==> src/rtl/spi_sched_pkg.sv <==
// spi_sched_pkg: state encoding and transfer-target constants shared by the
// SPI transfer scheduler and its testbench.
package spi_sched_pkg;

    // Scheduler FSM states. IDLE is zero so a cleared debug bus reads as idle.
    typedef enum logic [2:0] {
        IDLE     = 3'd0,
        AMP_GO   = 3'd1,
        AMP_WAIT = 3'd2,
        ADC_GO   = 3'd3,
        ADC_WAIT = 3'd4
    } state_e;

    // Values driven on spi_sel for each transfer target.
    localparam logic SEL_AMP = 1'b0;
    localparam logic SEL_ADC = 1'b1;

    // True in the states that wait for spi_done from the SPI engine.
    function automatic logic is_wait(input state_e s);
        return (s == AMP_WAIT) || (s == ADC_WAIT);
    endfunction

endpackage

==> src/rtl/spi_sched_tick.sv <==
// spi_sched_tick: free-running sample divider. While run_i is high it counts
// 0..SAMPLE_DIV-1, raises tick_o for the cycle holding the last count, then
// wraps. While run_i is low the count is held at zero, so the first tick after
// enabling always lands SAMPLE_DIV cycles later.
module spi_sched_tick #(
    parameter int unsigned SAMPLE_DIV = 1000,
    parameter int unsigned DIV_W      = 16
) (
    input  logic clk_i,
    input  logic rst_ni,
    input  logic run_i,
    output logic tick_o
);

    localparam logic [DIV_W-1:0] LAST = DIV_W'(SAMPLE_DIV - 1);

    logic [DIV_W-1:0] cnt_q, cnt_d;

    assign tick_o = run_i && (cnt_q == LAST);

    // Next count: clear when stopped or at the wrap point, else increment.
    always_comb begin
        cnt_d = cnt_q;
        if (!run_i || (cnt_q == LAST)) begin
            cnt_d = '0;
        end else begin
            cnt_d = cnt_q + 1'b1;
        end
    end

    // Divider count register.
    always_ff @(posedge clk_i or negedge rst_ni) begin
        if (!rst_ni) begin
            cnt_q <= '0;
        end else begin
            cnt_q <= cnt_d;
        end
    end

endmodule

==> src/rtl/spi_sched.sv <==
// spi_sched: schedules SPI transfers between an amplifier gain register and
// an ADC. Gain writes (requested by pulse, last value wins) take priority over
// periodic ADC samples produced by the spi_sched_tick divider. One transfer is
// in flight at a time; spi_sel is held from spi_go until spi_done.
//
// Valid/ready: spi_go is a one-cycle start pulse; the engine answers with a
// one-cycle spi_done, which is only honoured in AMP_WAIT/ADC_WAIT.
//
// Optional feature: define SPI_SCHED_TIMEOUT_EN to abort a transfer whose
// spi_done has not arrived within TIMEOUT cycles (err pulse, gain retried,
// sample discarded). Without it err_o is tied low and no counter is built.
module spi_sched #(
    parameter int unsigned SAMPLE_DIV = 1000,
    parameter int unsigned DIV_W      = 16,
    parameter logic [7:0]  GAIN_RST   = 8'h11,
    parameter int unsigned TIMEOUT    = 4096
) (
    input  logic       clk_i,
    input  logic       rst_ni,
    input  logic       en_i,
    input  logic       gain_req_i,
    input  logic [7:0] gain_val_i,
    input  logic       spi_done_i,
    output logic       spi_go_o,
    output logic       spi_sel_o,
    output logic [7:0] spi_gain_o,
    output logic       amp_ready_o,
    output logic       sample_strobe_o,
    output logic       overrun_o,
    output logic       err_o,
    output logic [2:0] state_dbg_o
);

    import spi_sched_pkg::*;

    state_e     state_q, state_d;
    logic       gain_pend_q, gain_pend_d;
    logic [7:0] shadow_q, shadow_d;
    logic [7:0] spi_gain_q, spi_gain_d;
    logic       sel_q, sel_d;
    logic       amp_ready_q, amp_ready_d;
    logic       strobe_q, strobe_d;
    logic       tick_pend_q, tick_pend_d;
    logic       overrun_q, overrun_d;
    logic       tick;
    logic       tmo_hit;

    spi_sched_tick #(
        .SAMPLE_DIV (SAMPLE_DIV),
        .DIV_W      (DIV_W)
    ) u_tick (
        .clk_i  (clk_i),
        .rst_ni (rst_ni),
        .run_i  (en_i && amp_ready_q),
        .tick_o (tick)
    );

    // Start pulse is a pure function of state: one cycle per GO state.
    assign spi_go_o        = (state_q == AMP_GO) || (state_q == ADC_GO);
    assign spi_sel_o       = sel_q;
    // During AMP_GO the word about to be loaded is already on the bus, so the
    // engine sees the correct gain together with spi_go.
    assign spi_gain_o      = (state_q == AMP_GO) ? shadow_q : spi_gain_q;
    assign amp_ready_o     = amp_ready_q;
    assign sample_strobe_o = strobe_q;
    assign overrun_o       = overrun_q;
    assign state_dbg_o     = state_q;

    // Next-state logic, pending-request bookkeeping and transfer side effects.
    always_comb begin
        state_d     = state_q;
        gain_pend_d = gain_pend_q;
        shadow_d    = shadow_q;
        spi_gain_d  = spi_gain_q;
        sel_d       = sel_q;
        amp_ready_d = amp_ready_q;
        strobe_d    = 1'b0;
        tick_pend_d = tick_pend_q;
        overrun_d   = overrun_q;

        case (state_q)
            IDLE: begin
                if (gain_pend_q) begin
                    state_d = AMP_GO;
                end else if (tick_pend_q && amp_ready_q && en_i) begin
                    state_d = ADC_GO;
                end
            end
            AMP_GO: begin
                spi_gain_d  = shadow_q;
                gain_pend_d = 1'b0;
                state_d     = AMP_WAIT;
            end
            AMP_WAIT: begin
                if (spi_done_i) begin
                    amp_ready_d = 1'b1;
                    state_d     = IDLE;
                end else if (tmo_hit) begin
                    gain_pend_d = 1'b1;
                    state_d     = IDLE;
                end
            end
            ADC_GO: begin
                tick_pend_d = 1'b0;
                state_d     = ADC_WAIT;
            end
            ADC_WAIT: begin
                if (spi_done_i) begin
                    strobe_d = 1'b1;
                    state_d  = IDLE;
                end else if (tmo_hit) begin
                    state_d = IDLE;
                end
            end
            default: begin
                state_d = IDLE;
            end
        endcase

        // A new request always lands, even in the cycle AMP_GO consumes the
        // previous one, so it is applied after the state actions.
        if (gain_req_i) begin
            shadow_d    = gain_val_i;
            gain_pend_d = 1'b1;
        end

        // A tick arriving while one is still queued is lost, except in ADC_GO
        // where the queued one is being taken right now.
        if (tick) begin
            if (tick_pend_q && (state_q != ADC_GO)) begin
                overrun_d = 1'b1;
            end
            tick_pend_d = 1'b1;
        end

        // Sampling disabled: forget queued samples and the overrun history.
        if (!en_i) begin
            tick_pend_d = 1'b0;
            overrun_d   = 1'b0;
        end

        // Target select is captured on entry to a GO state and held after.
        if (state_d == AMP_GO) begin
            sel_d = SEL_AMP;
        end else if (state_d == ADC_GO) begin
            sel_d = SEL_ADC;
        end
    end

    // State and datapath registers; reset queues the automatic gain write.
    always_ff @(posedge clk_i or negedge rst_ni) begin
        if (!rst_ni) begin
            state_q     <= IDLE;
            gain_pend_q <= 1'b1;
            shadow_q    <= GAIN_RST;
            spi_gain_q  <= GAIN_RST;
            sel_q       <= SEL_AMP;
            amp_ready_q <= 1'b0;
            strobe_q    <= 1'b0;
            tick_pend_q <= 1'b0;
            overrun_q   <= 1'b0;
        end else begin
            state_q     <= state_d;
            gain_pend_q <= gain_pend_d;
            shadow_q    <= shadow_d;
            spi_gain_q  <= spi_gain_d;
            sel_q       <= sel_d;
            amp_ready_q <= amp_ready_d;
            strobe_q    <= strobe_d;
            tick_pend_q <= tick_pend_d;
            overrun_q   <= overrun_d;
        end
    end

`ifdef SPI_SCHED_TIMEOUT_EN
    localparam int unsigned TMO_W = $clog2(TIMEOUT + 1);

    logic [TMO_W-1:0] tmo_q, tmo_d;
    logic             err_q, err_d;
    logic             in_wait;

    assign in_wait = is_wait(state_q);
    assign tmo_hit = in_wait && (tmo_q == TMO_W'(TIMEOUT - 1));
    assign err_o   = err_q;

    // Count cycles spent waiting; restarts from zero for every transfer.
    always_comb begin
        tmo_d = '0;
        err_d = tmo_hit && !spi_done_i;
        if (in_wait && !tmo_hit) begin
            tmo_d = tmo_q + 1'b1;
        end
    end

    // Timeout counter and error pulse registers.
    always_ff @(posedge clk_i or negedge rst_ni) begin
        if (!rst_ni) begin
            tmo_q <= '0;
            err_q <= 1'b0;
        end else begin
            tmo_q <= tmo_d;
            err_q <= err_d;
        end
    end
`else
    assign tmo_hit = 1'b0;
    assign err_o   = 1'b0;
`endif

endmodule
==> config.mk <==
export PLATFORM = ihp-sg13g2
export DESIGN_NAME = spi_sched
export DESIGN_NICKNAME = d
export VERILOG_FILES = /design/src/rtl/spi_sched_pkg.sv /design/src/rtl/spi_sched_tick.sv /design/src/rtl/spi_sched.sv
export SDC_FILE = /design/constraint.sdc
export NUM_CORES = 1
export LEC_CHECK = 0
export ABC_AREA = 1
export BUFFER_PORTS_ARGS = -buffer_cell sg13g2_buf_4
export CORE_ASPECT_RATIO = 0.8
export CORE_MARGIN = 18
export CORE_UTILIZATION = 45
export CTS_BUF_LIST = sg13g2_buf_4 sg13g2_buf_8
export CTS_CLUSTER_SIZE = 8
export DETAILED_ROUTE_END_ITERATION = 7
export PLACE_DENSITY = 0.68
export SLEW_MARGIN = 30
export SYNTH_ARGS = -nofsm -noshare
export SYNTH_HDL_FRONTEND = slang
export SYNTH_SLANG_ARGS = --single-unit
==> constraint.sdc <==
create_clock -name clk_i -period 3.4 [get_ports clk_i]
set_input_delay 0.51 -clock clk_i [delete_from_list [all_inputs] [get_ports clk_i]]
set_output_delay 0.51 -clock clk_i [all_outputs]
set_load 0.01 [all_outputs]
; Word-level counts from Yosys, hierarchy flattened
; Index checks and enable logic that the tools add are counted.
[totals]
ff_bits = 41
in_bits = 13
output_inout_bits = 17
word_cells = 54
[op_classes]
addsub = 1
eq_ne = 11
muxes = 18
n_reduce_logical = 14
[ops]
columns = cell, n
row1 = $add 16x1->16 const B, 1
row2 = $eq 16x10->1 const B, 1
row3 = $mux 16, 1
row4 = $mux 1, 12
row5 = $pmux 3 s4, 1
row6 = $eq 3x2->1 const B, 3
row7 = $mux 3, 3
row8 = $mux 8, 1
row9 = $eq 3x1->1 const B, 2
row10 = $logic_and 1x1->1, 5
row11 = $ne 2x1->1 const B, 2
row12 = $reduce_and 2->1, 2
row13 = $reduce_bool 2->1, 2
row14 = $eq 3x3->1 const B, 1
row15 = $logic_not 3->1, 1
row16 = $ne 3x1->1 const B, 1
row17 = $ne 3x2->1 const B, 1
row18 = $logic_or 1x1->1, 2
row19 = $reduce_or 2->1, 1
row20 = $logic_not 1->1, 1

; Longest topological paths before layout
; Gate-level depths: netlist (run 1).
[logic_depth]
word_depth = 8
depth_mapped = 10
mapped_depth_nobuf = 10

; Cells and area by module
; A second synthesis (run 1) with hierarchy kept.
[hier_totals]
hier_cells = 191
area_unflattened_um2 = 3207.9
[modules_own_cells]
columns = mod, n_inst, cells_each, area_each_um2, seq_area_each_um2
row1 = spi_sched, 1, 105, 1850.7, 1224.7
row2 = spi_sched_tick, 1, 86, 1357.2, 783.8

; Least setup slack after synthesis (run 1)
; No wires, ideal clock.
[synth_path]
path_type = reg-to-output
start = register state_q[0], in the netlist state_dbg_o[0]
end = output spi_gain_o[1]
arrival_time_ns = 0.935
t_required_ns = 2.890
setup_slack_ns = 1.955
stages_incl_launch_ff = 6
path_buffers = 1
path_cell_list = dfrbpq_1 -> inv_1 -> nor2_1 -> nand2_1 -> buf_1 -> o21ai_1
[synth_between]
elab_chain_len = 2
[synth_lines]
columns = element, line_no
row1 = from (decl), spi_sched.sv:36  ; state_e state_q, state_d;
row2 = from (signal assigned), spi_sched.sv:163  ; state_q <= state_d;
row3 = $eq 3x1->1, spi_sched.sv:63  ; assign spi_gain_o = (state_q == AMP_GO) ? shadow_q : spi_gain_q;
row4 = $mux 8, --
row5 = to (decl), spi_sched.sv:26  ; output logic [7:0] spi_gain_o,
; Every way passes these cells.

; Worst setup path after layout (run 1)
; Ends and elaborated chain as after synthesis.

==> impl_metrics.json, run 1 <==
{
  "status": "finished, final reports clean",
  "leakagePower_uw": 0.201,
  "metal3_length_mm": 2.31,
  "stdcell_count": 237,
  "wl_metal4_um": 18,
  "ys_seq_elements": 41,
  "nFillCells": 383,
  "drt_pre_antenna_iters": 4,
  "clkSinkCount": 41,
  "grt_max_degree": 9,
  "yosys_warnings": 1,
  "core-area_um2": 6720,
  "drive_above_1_share": 0.173,
  "io_buffer_count": 28,
  "gp_congestion": 0.499,
  "yosys.area.top_type_share": 0.632,
  "yosysSeqAreaShare": 0.632,
  "clk_latency_ns": 0.22,
  "grt_pass1_vias": 1402,
  "vias_per_cell": 5.47,
  "cp_max_fo": 8,
  "dieHeight_um": 111,
  "hold_viol": 0,
  "clockBufferDepth": 2,
  "ant_nets": 0,
  "grt_pass1_wl_mm": 8.11,
  "fin_skew_ns": 0.00668,
  "multi_input_comb_area_um2": 965,
  "cp_data_arrival_time_ns": 1.30,
  "maxSlewHeadroom": 0.908,
  "setup_ws_ns": 1.59,
  "cts_resized": 0,
  "maxSlewViolCount": 0,
  "netlist_top_cells_count": "dfrbpq_1, inv_1, nand2_1, nor2_1, nor3_1",
  "yosys-top-cells-area": "dfrbpq_1, nand2_1, nor2_1",
  "crit_required_ns": 2.89,
  "yosysMostFrequentCell": "dfrbpq_1",
  "root_buffer": "buf_4",
  "clkTransAtPathRegs_ns": 0.04,
  "grt_overflow_total": 0,
  "numCtsBuffers": 9,
  "min_path_type": "flip-flop to flip-flop",
  "ff_latch_area_um2": 2010,
  "worst_pin_slew_ns": 0.230,
  "antenna_found_initial": 0,
  "path_class": "flip-flop to output pin",
  "pin_count": 30,
  "initial_core_util": 0.473,
  "crit_path_end_kind": "output pin",
  "hold_buffers": 0,
  "postCtsSetupRepairBufs": 0,
  "placedCellCount": 221,
  "die_w_um": 130,
  "cellPowerDensity_nw_per_um2": 330,
  "syn_to_final_growth_pct": 19.2,
  "cp-start-kind": "flip-flop",
  "maxCapViolCount": 0,
  "cts_tree": "done",
  "synth_fp_nets": 201,
  "stdcell_area_um2": 3790,
  "wl_mm": 4.89,
  "wl_per_cell_um": 20.6,
  "die-area_um2": 14400,
  "synth_ff_type": "dfrbpq_1",
  "finalSetupViolCount": 0,
  "fin_setup_tns_ns": 0,
  "fmax_mhz": 552,
  "pre_cts_ws_ns": 1.83,
  "place_area_um2": 3620,
  "post-route-min-period_ns": 1.81,
  "drv_fanout": 0,
  "grt_util_all_layers": 0.0504,
  "irDropWorstVdd_uv": 1560,
  "route.detailed.drc": 0,
  "synth_cell_types": 19,
  "syn_avg_cell_area_um2": 16.9,
  "htree_levels": 3,
  "layout.nets": 245,
  "netlist_instances": 188,
  "grt_setup_unrepaired": "no",
  "rows": 19,
  "min_period_over_period": 0.533,
  "synth_area_um2": 3180,
  "yosysTopAreaCell": "dfrbpq_1",
  "vias": 1296,
  "antenna_cells": 0,
  "metal2_length_mm": 2.57,
  "drtIter0Drc": 28,
  "post-route-util": 0.563,
  "nWellTaps": 0,
  "dp_hpwl_mm": 3.89
}
==> placed cells by master (no fill, tap or decap), drive strengths merged <==
| cell type | n |
|---|---|
| a21o | 3 |
| a21oi | 5 |
| a22oi | 1 |
| buf | 47 |
| dfrbpq | 41 |
| inv | 36 |
| nand2 | 29 |
| nand2b | 1 |
| nand3 | 6 |
| nand4 | 3 |
| nor2 | 23 |
| nor2b | 6 |
| nor3 | 19 |
| nor4 | 1 |
| o21ai | 15 |
| tielo | 1 |
==> layer usage <==
layer   part of all wire  GRT usage  up-vias
Metal4            0.0037          0        0
Metal1                 -          -      731
Metal5                 0          0        -
Metal3              0.47     0.0859        8
Metal2              0.52      0.120      557
==> worst max-delay path, stage by stage, from the launching register on <==
cell      delay (ns)
dfrbpq_1        0.22
inv_1           0.06
nor2_1          0.15
nand2_1         0.19
buf_1           0.17
o21ai_1         0.16
buf_4           0.14
==> registers in the layout, indices dropped and copies added, names as in the netlist <==
name / count
spi_sel_o: 1
sample_strobe_o: 1
overrun_o: 1
shadow_q: 8
gain_pend_q: 1
tick_pend_q: 1
state_dbg_o: 3
spi_gain_q: 8
amp_ready_o: 1
u_tick.cnt_q: 16
==> final timing paths <==
kind                                           startpoint                   endpoint  slack [ns]  cells after the start
min in group asynchronous                          rst_ni  u_tick.cnt_q[0]$_DFF_PN0_        0.50                      1
max in group asynchronous                          rst_ni    shadow_q[4]$_DFFE_PN1P_        2.37                      3
worst max register to register  u_tick.cnt_q[0]$_DFF_PN0_  u_tick.cnt_q[7]$_DFF_PN0_        2.07                      8
worst max-delay path             state_dbg_o[0]$_DFF_PN0_              spi_gain_o[1]        1.59                      6
worst min-delay path            u_tick.cnt_q[0]$_DFF_PN0_  u_tick.cnt_q[0]$_DFF_PN0_        0.29                      1
worst min register to register  u_tick.cnt_q[0]$_DFF_PN0_  u_tick.cnt_q[0]$_DFF_PN0_        0.29                      1
==> stage by stage <==
stage / hold slack (ns) / total power, uW
2_1_floorplan: 0.260 / 899
3_3_place_gp: 0.272 / 1050
3_5_place_dp: 0.277 / 1050
4_1_cts: 0.290 / 1260
5_1_grt: 0.313 / 1310
6_report: 0.291 / 1250
==> layout make-up <==
cell class / instances / area share
clock buffers: 9 / 0.0345
clock inverters: 7 / 0.0101
inverters: 29 / 0.0417
multi-input cells: 112 / 0.255
flip-flops and latches: 41 / 0.530
tie cells: 1 / 0.00192
repair buffers: 38 / 0.126
==> logic make-up after synthesis <==
logic type | share of synthesized area
and+or+nand+nor | 0.231
DFF | 0.632
buffers and inverters | 0.0617
AOI/OAI and AO/OA | 0.0725
other | 0.00228
==> where the power goes <==
group / switching [uW] / total (uW) / internal, uW
clock: 110 / 213 / 103
combinational: 131 / 255 / 124
sequential: 24.6 / 782 / 758
(Power assumes the default switching activity.)
==> inputs of run 2 (changes only) <==
Settings changed: PLACE_DENSITY 0.68 to 0.7.
Clock period 3.4 ns to 1.5 ns, I/O delays scaled along.
==> impl_metrics.json, run 2 (synthesis gave the netlist of run 1 again) <==
{
  "final_common_cell": "dfrbpq_1",
  "crit_required_ns": 1.27,
  "metal2_length_mm": 2.58,
  "maxCapViolCount": 0,
  "grt_overflow_total": 0,
  "clockBufferDepth": 2,
  "finalSetupViolCount": 0,
  "worst_pin_slew_ns": 0.237,
  "top_register": "u_tick.cnt_q",
  "grt_pass1_vias": 1458,
  "ant_nets": 0,
  "hold_viol": 0,
  "drtIter0Drc": 38,
  "grt_use_metal3": 0.0857,
  "cp-start-kind": "flip-flop",
  "clk_latency_ns": 0.22,
  "fin_skew_ns": 0.00401,
  "reg2reg_slack_ns": 0.16,
  "metal3_length_mm": 2.21,
  "mostFrequentLayoutCells": "dfrbpq_1, buf_4, inv_1",
  "fmax_mhz": 728,
  "rows": 19,
  "maxSlewHeadroom": 0.905,
  "clkSinkCount": 41,
  "layout.nets": 247,
  "reg_top3": "u_tick.cnt_q: 16 flops, shadow_q: 8 flops, spi_gain_q: 8 flops",
  "min_period_over_period": 0.916,
  "die-area_um2": 14400,
  "maxSlewViolCount": 0,
  "wl_mm": 4.81,
  "grt-busiest-layer": "Metal2",
  "initial_core_util": 0.473,
  "status": "finished, final reports clean",
  "dieHeight_um": 111,
  "antenna_cells": 0,
  "min_path_type": "input port to flip-flop",
  "switching_power_uw": 600,
  "grt_setup_unrepaired": "no",
  "root_buffer": "buf_4",
  "cts_tree": "done",
  "cp_max_fo": 8,
  "hold_buffers": 0,
  "wl_metal4_um": 18,
  "htree_levels": 3,
  "path_class": "flip-flop to output pin",
  "pwr-share-comb": 0.208,
  "use_metal2": 0.127,
  "grtUsagemetal4": 0,
  "die_w_um": 130,
  "ff_latch_area_um2": 2010,
  "grt_max_degree": 9,
  "clock_power_share": 0.168,
  "grt_util_all_layers": 0.0517,
  "fin_setup_tns_ns": 0,
  "route.detailed.drc": 0,
  "power_frac_seq": 0.624,
  "wl_per_cell_um": 20.1,
  "drive_above_1_share": 0.188,
  "drt_pre_antenna_iters": 4,
  "leakagePower_uw": 0.202,
  "dp_hpwl_mm": 3.77,
  "antenna_found_initial": 0,
  "post-route-min-period_ns": 1.37,
  "core-area_um2": 6720,
  "io_buffer_count": 28,
  "cellPowerDensity_nw_per_um2": 745,
  "p_int_uw": 2240,
  "vias_per_cell": 5.39,
  "numCtsBuffers": 9,
  "nFillCells": 367,
  "multi_input_comb_area_um2": 973,
  "stdcell_area_um2": 3820,
  "power_uw": 2840,
  "place_area_um2": 3630,
  "gp_congestion": 0.477,
  "drv_fanout": 0,
  "cp_data_arrival_time_ns": 1.15,
  "largest_reg_flops": 16,
  "crit_path_end_kind": "output pin",
  "nWellTaps": 0,
  "switching_share": 0.211,
  "pin_count": 30,
  "clkTransAtPathRegs_ns": 0.04,
  "irDropWorstVdd_uv": 4330,
  "grt_pass1_wl_mm": 8.32,
  "syn_to_final_growth_pct": 20.2,
  "vias": 1288
}
run 2: area by class of cell:
type	instances	area share
clock buffers	9	0.0342
clock inverters	7	0.00998
inverters	29	0.0413
multi-input cells	112	0.255
flip-flops and latches	41	0.526
tie cells	1	0.00190
repair buffers	40	0.132
run 2: routing by layer:
layer	share of wire	vias up
Metal1	-	730
Metal2	0.54	556
Metal3	0.46	2
Metal4	0.0037	0
Metal5	0	-
run 2: timing repair:
item | 4_1_cts | 5_1_grt
setup buffers | 1 | 0
endpoints found under the hold margin | 0 | 0
gates resized for setup | 1 | 1
pin swaps | 1 | 0
setup endpoints to repair | 6 | 7
gates cloned | 0 | 0
run 2: critical path: stages (launching register included):
cell and delay [ns]:
dfrbpq_1 0.22, inv_1 0.07, nor2_2 0.10, nand2_2 0.09
buf_1 0.15, o21ai_1 0.16, buf_4 0.14
run 2: power by group through the flow:
stage	clock network, uW	registers (uW)	logic, uW
final	478	1770	591
after global routing	543	1790	664
after CTS	496	1780	608
after detailed placement	0	1790	595
after global placement	0	1790	574
after floorplan	0	1780	253
run 2: worst paths after layout:
kind | from | endpoint | cells past startpoint
max | state_dbg_o[0]$_DFF_PN0_ | spi_gain_o[7] | 6
max in group asynchronous | rst_ni | shadow_q[4]$_DFFE_PN1P_ | 3
min in group asynchronous | rst_ni | u_tick.cnt_q[14]$_DFF_PN0_ | 1
min | gain_val_i[4] | shadow_q[4]$_DFFE_PN1P_ | 2
max reg2reg | u_tick.cnt_q[0]$_DFF_PN0_ | u_tick.cnt_q[15]$_DFF_PN0_ | 7
min reg2reg | u_tick.cnt_q[0]$_DFF_PN0_ | u_tick.cnt_q[0]$_DFF_PN0_ | 1
run 2: per-stage QoR:
step / hold slack [ns] / cells / setup slack (ns) / util
after floorplan: 0.260 / 188 / 0.340 / -
after global placement: 0.275 / 222 / 0.179 / 0.541
after detailed placement: 0.281 / 222 / 0.136 / 0.541
after CTS: 0.139 / 239 / 0.0572 / 0.567
after global routing: 0.126 / 239 / 0.00488 / 0.568
final: 0.149 / 239 / 0.126 / 0.568
==> inputs of run 3 (changes only) <==
Settings changed: ABC_AREA 1 to not set.
==> impl_metrics.json, run 3 <==
{
  "status": "finished, final reports clean",
  "hold_viol": 0,
  "pre_cts_ws_ns": 0.189,
  "grt_overflow_total": 0,
  "use_metal2": 0.148,
  "switching_power_uw": 614,
  "max_stage_delay_ns": 0.22,
  "yosys_warnings": 1,
  "path_cells": "nor2b_2 > nor2b_2 > buf_4 > mux2_1 > buf_4",
  "gp_congestion": 0.497,
  "vias": 1302,
  "clk_latency_ns": 0.22,
  "worstSetupPathDepth": 5,
  "placedCellCount": 202,
  "cts_tree": "done",
  "maxSlewViolCount": 0,
  "syn_to_final_growth_pct": 20.1,
  "die-area_um2": 14800,
  "htree_levels": 3,
  "synth_comb_area_leader": "simple AND/OR/NAND/NOR gates",
  "synth_cell_types": 28,
  "yosysMostFrequentCell": "dfrbpq_1",
  "synth-xor-area-share": 0.0619,
  "maxSlewHeadroom": 0.903,
  "synth_area_um2": 3280,
  "dp_hpwl_mm": 4.14,
  "crit_path_end_kind": "output pin",
  "antenna_found_initial": 0,
  "stdcell_count": 219,
  "ys_seq_elements": 41,
  "finalSetupViolCount": 0,
  "grt_util_all_layers": 0.0548,
  "synth_compound_area_frac": 0.0481,
  "yosysSeqAreaShare": 0.612,
  "io_buffer_count": 28,
  "worst-r2r-cell-count": 5,
  "multi_input_comb_area_um2": 1170,
  "yosys-top-cells-area": "dfrbpq_1, mux2_1, xnor2_1",
  "crit_buf_inv": 2,
  "nWellTaps": 0,
  "pwr-share-comb": 0.227,
  "place_area_um2": 3750,
  "path_class": "flip-flop to output pin",
  "cp-start-kind": "flip-flop",
  "core-area_um2": 6830,
  "power_frac_seq": 0.611,
  "hold_buffers": 0,
  "post-route-min-period_ns": 1.39,
  "ant_nets": 0,
  "stdcell_area_um2": 3940,
  "clockBufferDepth": 2,
  "clkTransAtPathRegs_ns": 0.04,
  "leakagePower_uw": 0.203,
  "setup_ws_ns": 0.108,
  "wl_mm": 5.28,
  "grt_use_metal3": 0.0815,
  "fin_skew_ns": 0.00390,
  "drive_above_1_share": 0.201,
  "vias_per_cell": 5.95,
  "p_int_uw": 2370,
  "top_register": "u_tick.cnt_q",
  "drv_fanout": 0,
  "grt_setup_unrepaired": "no",
  "yosysTopAreaCell": "dfrbpq_1",
  "grtUsagemetal4": 0,
  "mostFrequentLayoutCells": "dfrbpq_1, buf_4, nor2_1",
  "final_common_cell": "dfrbpq_1",
  "yosys.area.top_type_share": 0.612,
  "synth_mux_area_frac": 0.0663,
  "synth_ff_type": "dfrbpq_1",
  "nFillCells": 360,
  "largest_reg_flops": 16,
  "grt-busiest-layer": "Metal2",
  "numCtsBuffers": 9,
  "antenna_cells": 0,
  "power_uw": 2980,
  "cellPowerDensity_nw_per_um2": 756,
  "netlist_top_cells_count": "dfrbpq_1, nor2_1, mux2_1, xnor2_1",
  "min_path_cells": 2,
  "min_period_over_period": 0.928,
  "worst_pin_slew_ns": 0.244,
  "crit_required_ns": 1.27,
  "synth_fp_nets": 176,
  "cp_max_fo": 8,
  "wl_per_cell_um": 24.1,
  "syn_avg_cell_area_um2": 20.1,
  "initial_core_util": 0.481,
  "pin_count": 30,
  "netlist_instances": 163,
  "clock_power_share": 0.162,
  "reg_top3": "u_tick.cnt_q: 16 flops, shadow_q: 8 flops, spi_gain_q: 8 flops",
  "switching_share": 0.206,
  "grt_max_degree": 9,
  "rows": 19,
  "layout.nets": 227,
  "drtIter0Drc": 69,
  "dieHeight_um": 112,
  "maxCapViolCount": 0,
  "root_buffer": "buf_4",
  "irDropWorstVdd_uv": 3530,
  "cp_top_family": "simple AND/OR/NAND/NOR gates",
  "fmax_mhz": 719,
  "critPathSlowestCell": "dfrbpq_2",
  "min_path_type": "input port to flip-flop",
  "route.detailed.drc": 0,
  "grt_pass1_vias": 1426,
  "grt_pass1_wl_mm": 9.01,
  "clkSinkCount": 41,
  "ff_latch_area_um2": 2010,
  "drt_pre_antenna_iters": 4,
  "yosys.area_share.simple": 0.178,
  "die_w_um": 132,
  "cp_data_arrival_time_ns": 1.17,
  "fin_setup_tns_ns": 0
}
==> run 3: area by class of cell <==
type,count,share of cell area
clock buffers,9,0.0331
clock inverters,7,0.00966
inverters,9,0.0124
multi-input cells,107,0.297
flip-flops and latches,41,0.510
tie cells,1,0.00184
repair buffers,45,0.136
==> run 3: worst paths after layout <==
| kind | from | endpoint | slack [ns] |
|---|---|---|---|
| min in group asynchronous | rst_ni | u_tick.cnt_q[11]$_DFF_PN0_ | 0.33 |
| worst max register to register | u_tick.cnt_q[0]$_DFF_PN0_ | u_tick.cnt_q[10]$_DFF_PN0_ | 0.28 |
| worst min register to register | spi_sel_o$_DFFE_PN0P_ | spi_sel_o$_DFFE_PN0P_ | 0.30 |
| worst max-delay path | state_dbg_o[0]$_DFF_PN0_ | spi_gain_o[1] | 0.11 |
| worst min-delay path | gain_req_i | gain_pend_q$_DFFE_PN1P_ | 0.15 |
| max in group asynchronous | rst_ni | state_dbg_o[1]$_DFF_PN0_ | 0.99 |
==> run 3: stage by stage <==
| stage | util | hold WS [ns] |
|---|---|---|
| after CTS | 0.576 | 0.140 |
| final | 0.578 | 0.147 |
| after detailed placement | 0.550 | 0.300 |
| after global placement | 0.550 | 0.279 |
| after floorplan | - | 0.276 |
| after global routing | 0.578 | 0.133 |
==> run 3: worst register-to-register path, delay by kind of cell (launching register included) <==
family | cells | stage delay (ns)
flip-flops | 1 | 0.24
buffers and inverters | 1 | 0.19
AND/OR/NAND/NOR | 3 | 0.49
AO/OA/AOI/OAI | 1 | 0.19
==> run 3: cells by family after synthesis <==
family	count (synthesis)
buffers and inverters	14
flip-flops	41
AND/OR/NAND/NOR	65
AO/OA/AOI/OAI	16
other	1
XOR/XNOR	14
multiplexers	12
==> run 3: what timing repair did <==
| item | in CTS | in global routing |
|---|---|---|
| resized for setup | 2 | 2 |
| setup buffers | 0 | 1 |
| setup endpoints to repair | 6 | 7 |
| endpoints found under the hold margin | 0 | 0 |
| gates cloned | 0 | 0 |
==> run 3: power by group through the flow <==
stage,sequential (uW),clock [uW],combinational (uW)
finish,1820,483,677
global route,1840,537,745
CTS,1820,497,678
detailed placement,1830,0,663
global placement,1830,0,645
floorplan,1820,0,326
==> run 3: per-layer routing <==
| layer | up-vias | wire length [um] |
|---|---|---|
| Metal1 | 689 | - |
| Metal2 | 586 | 2970 |
| Metal3 | 27 | 2190 |
| Metal4 | 0 | 114 |
| Metal5 | - | 0 |
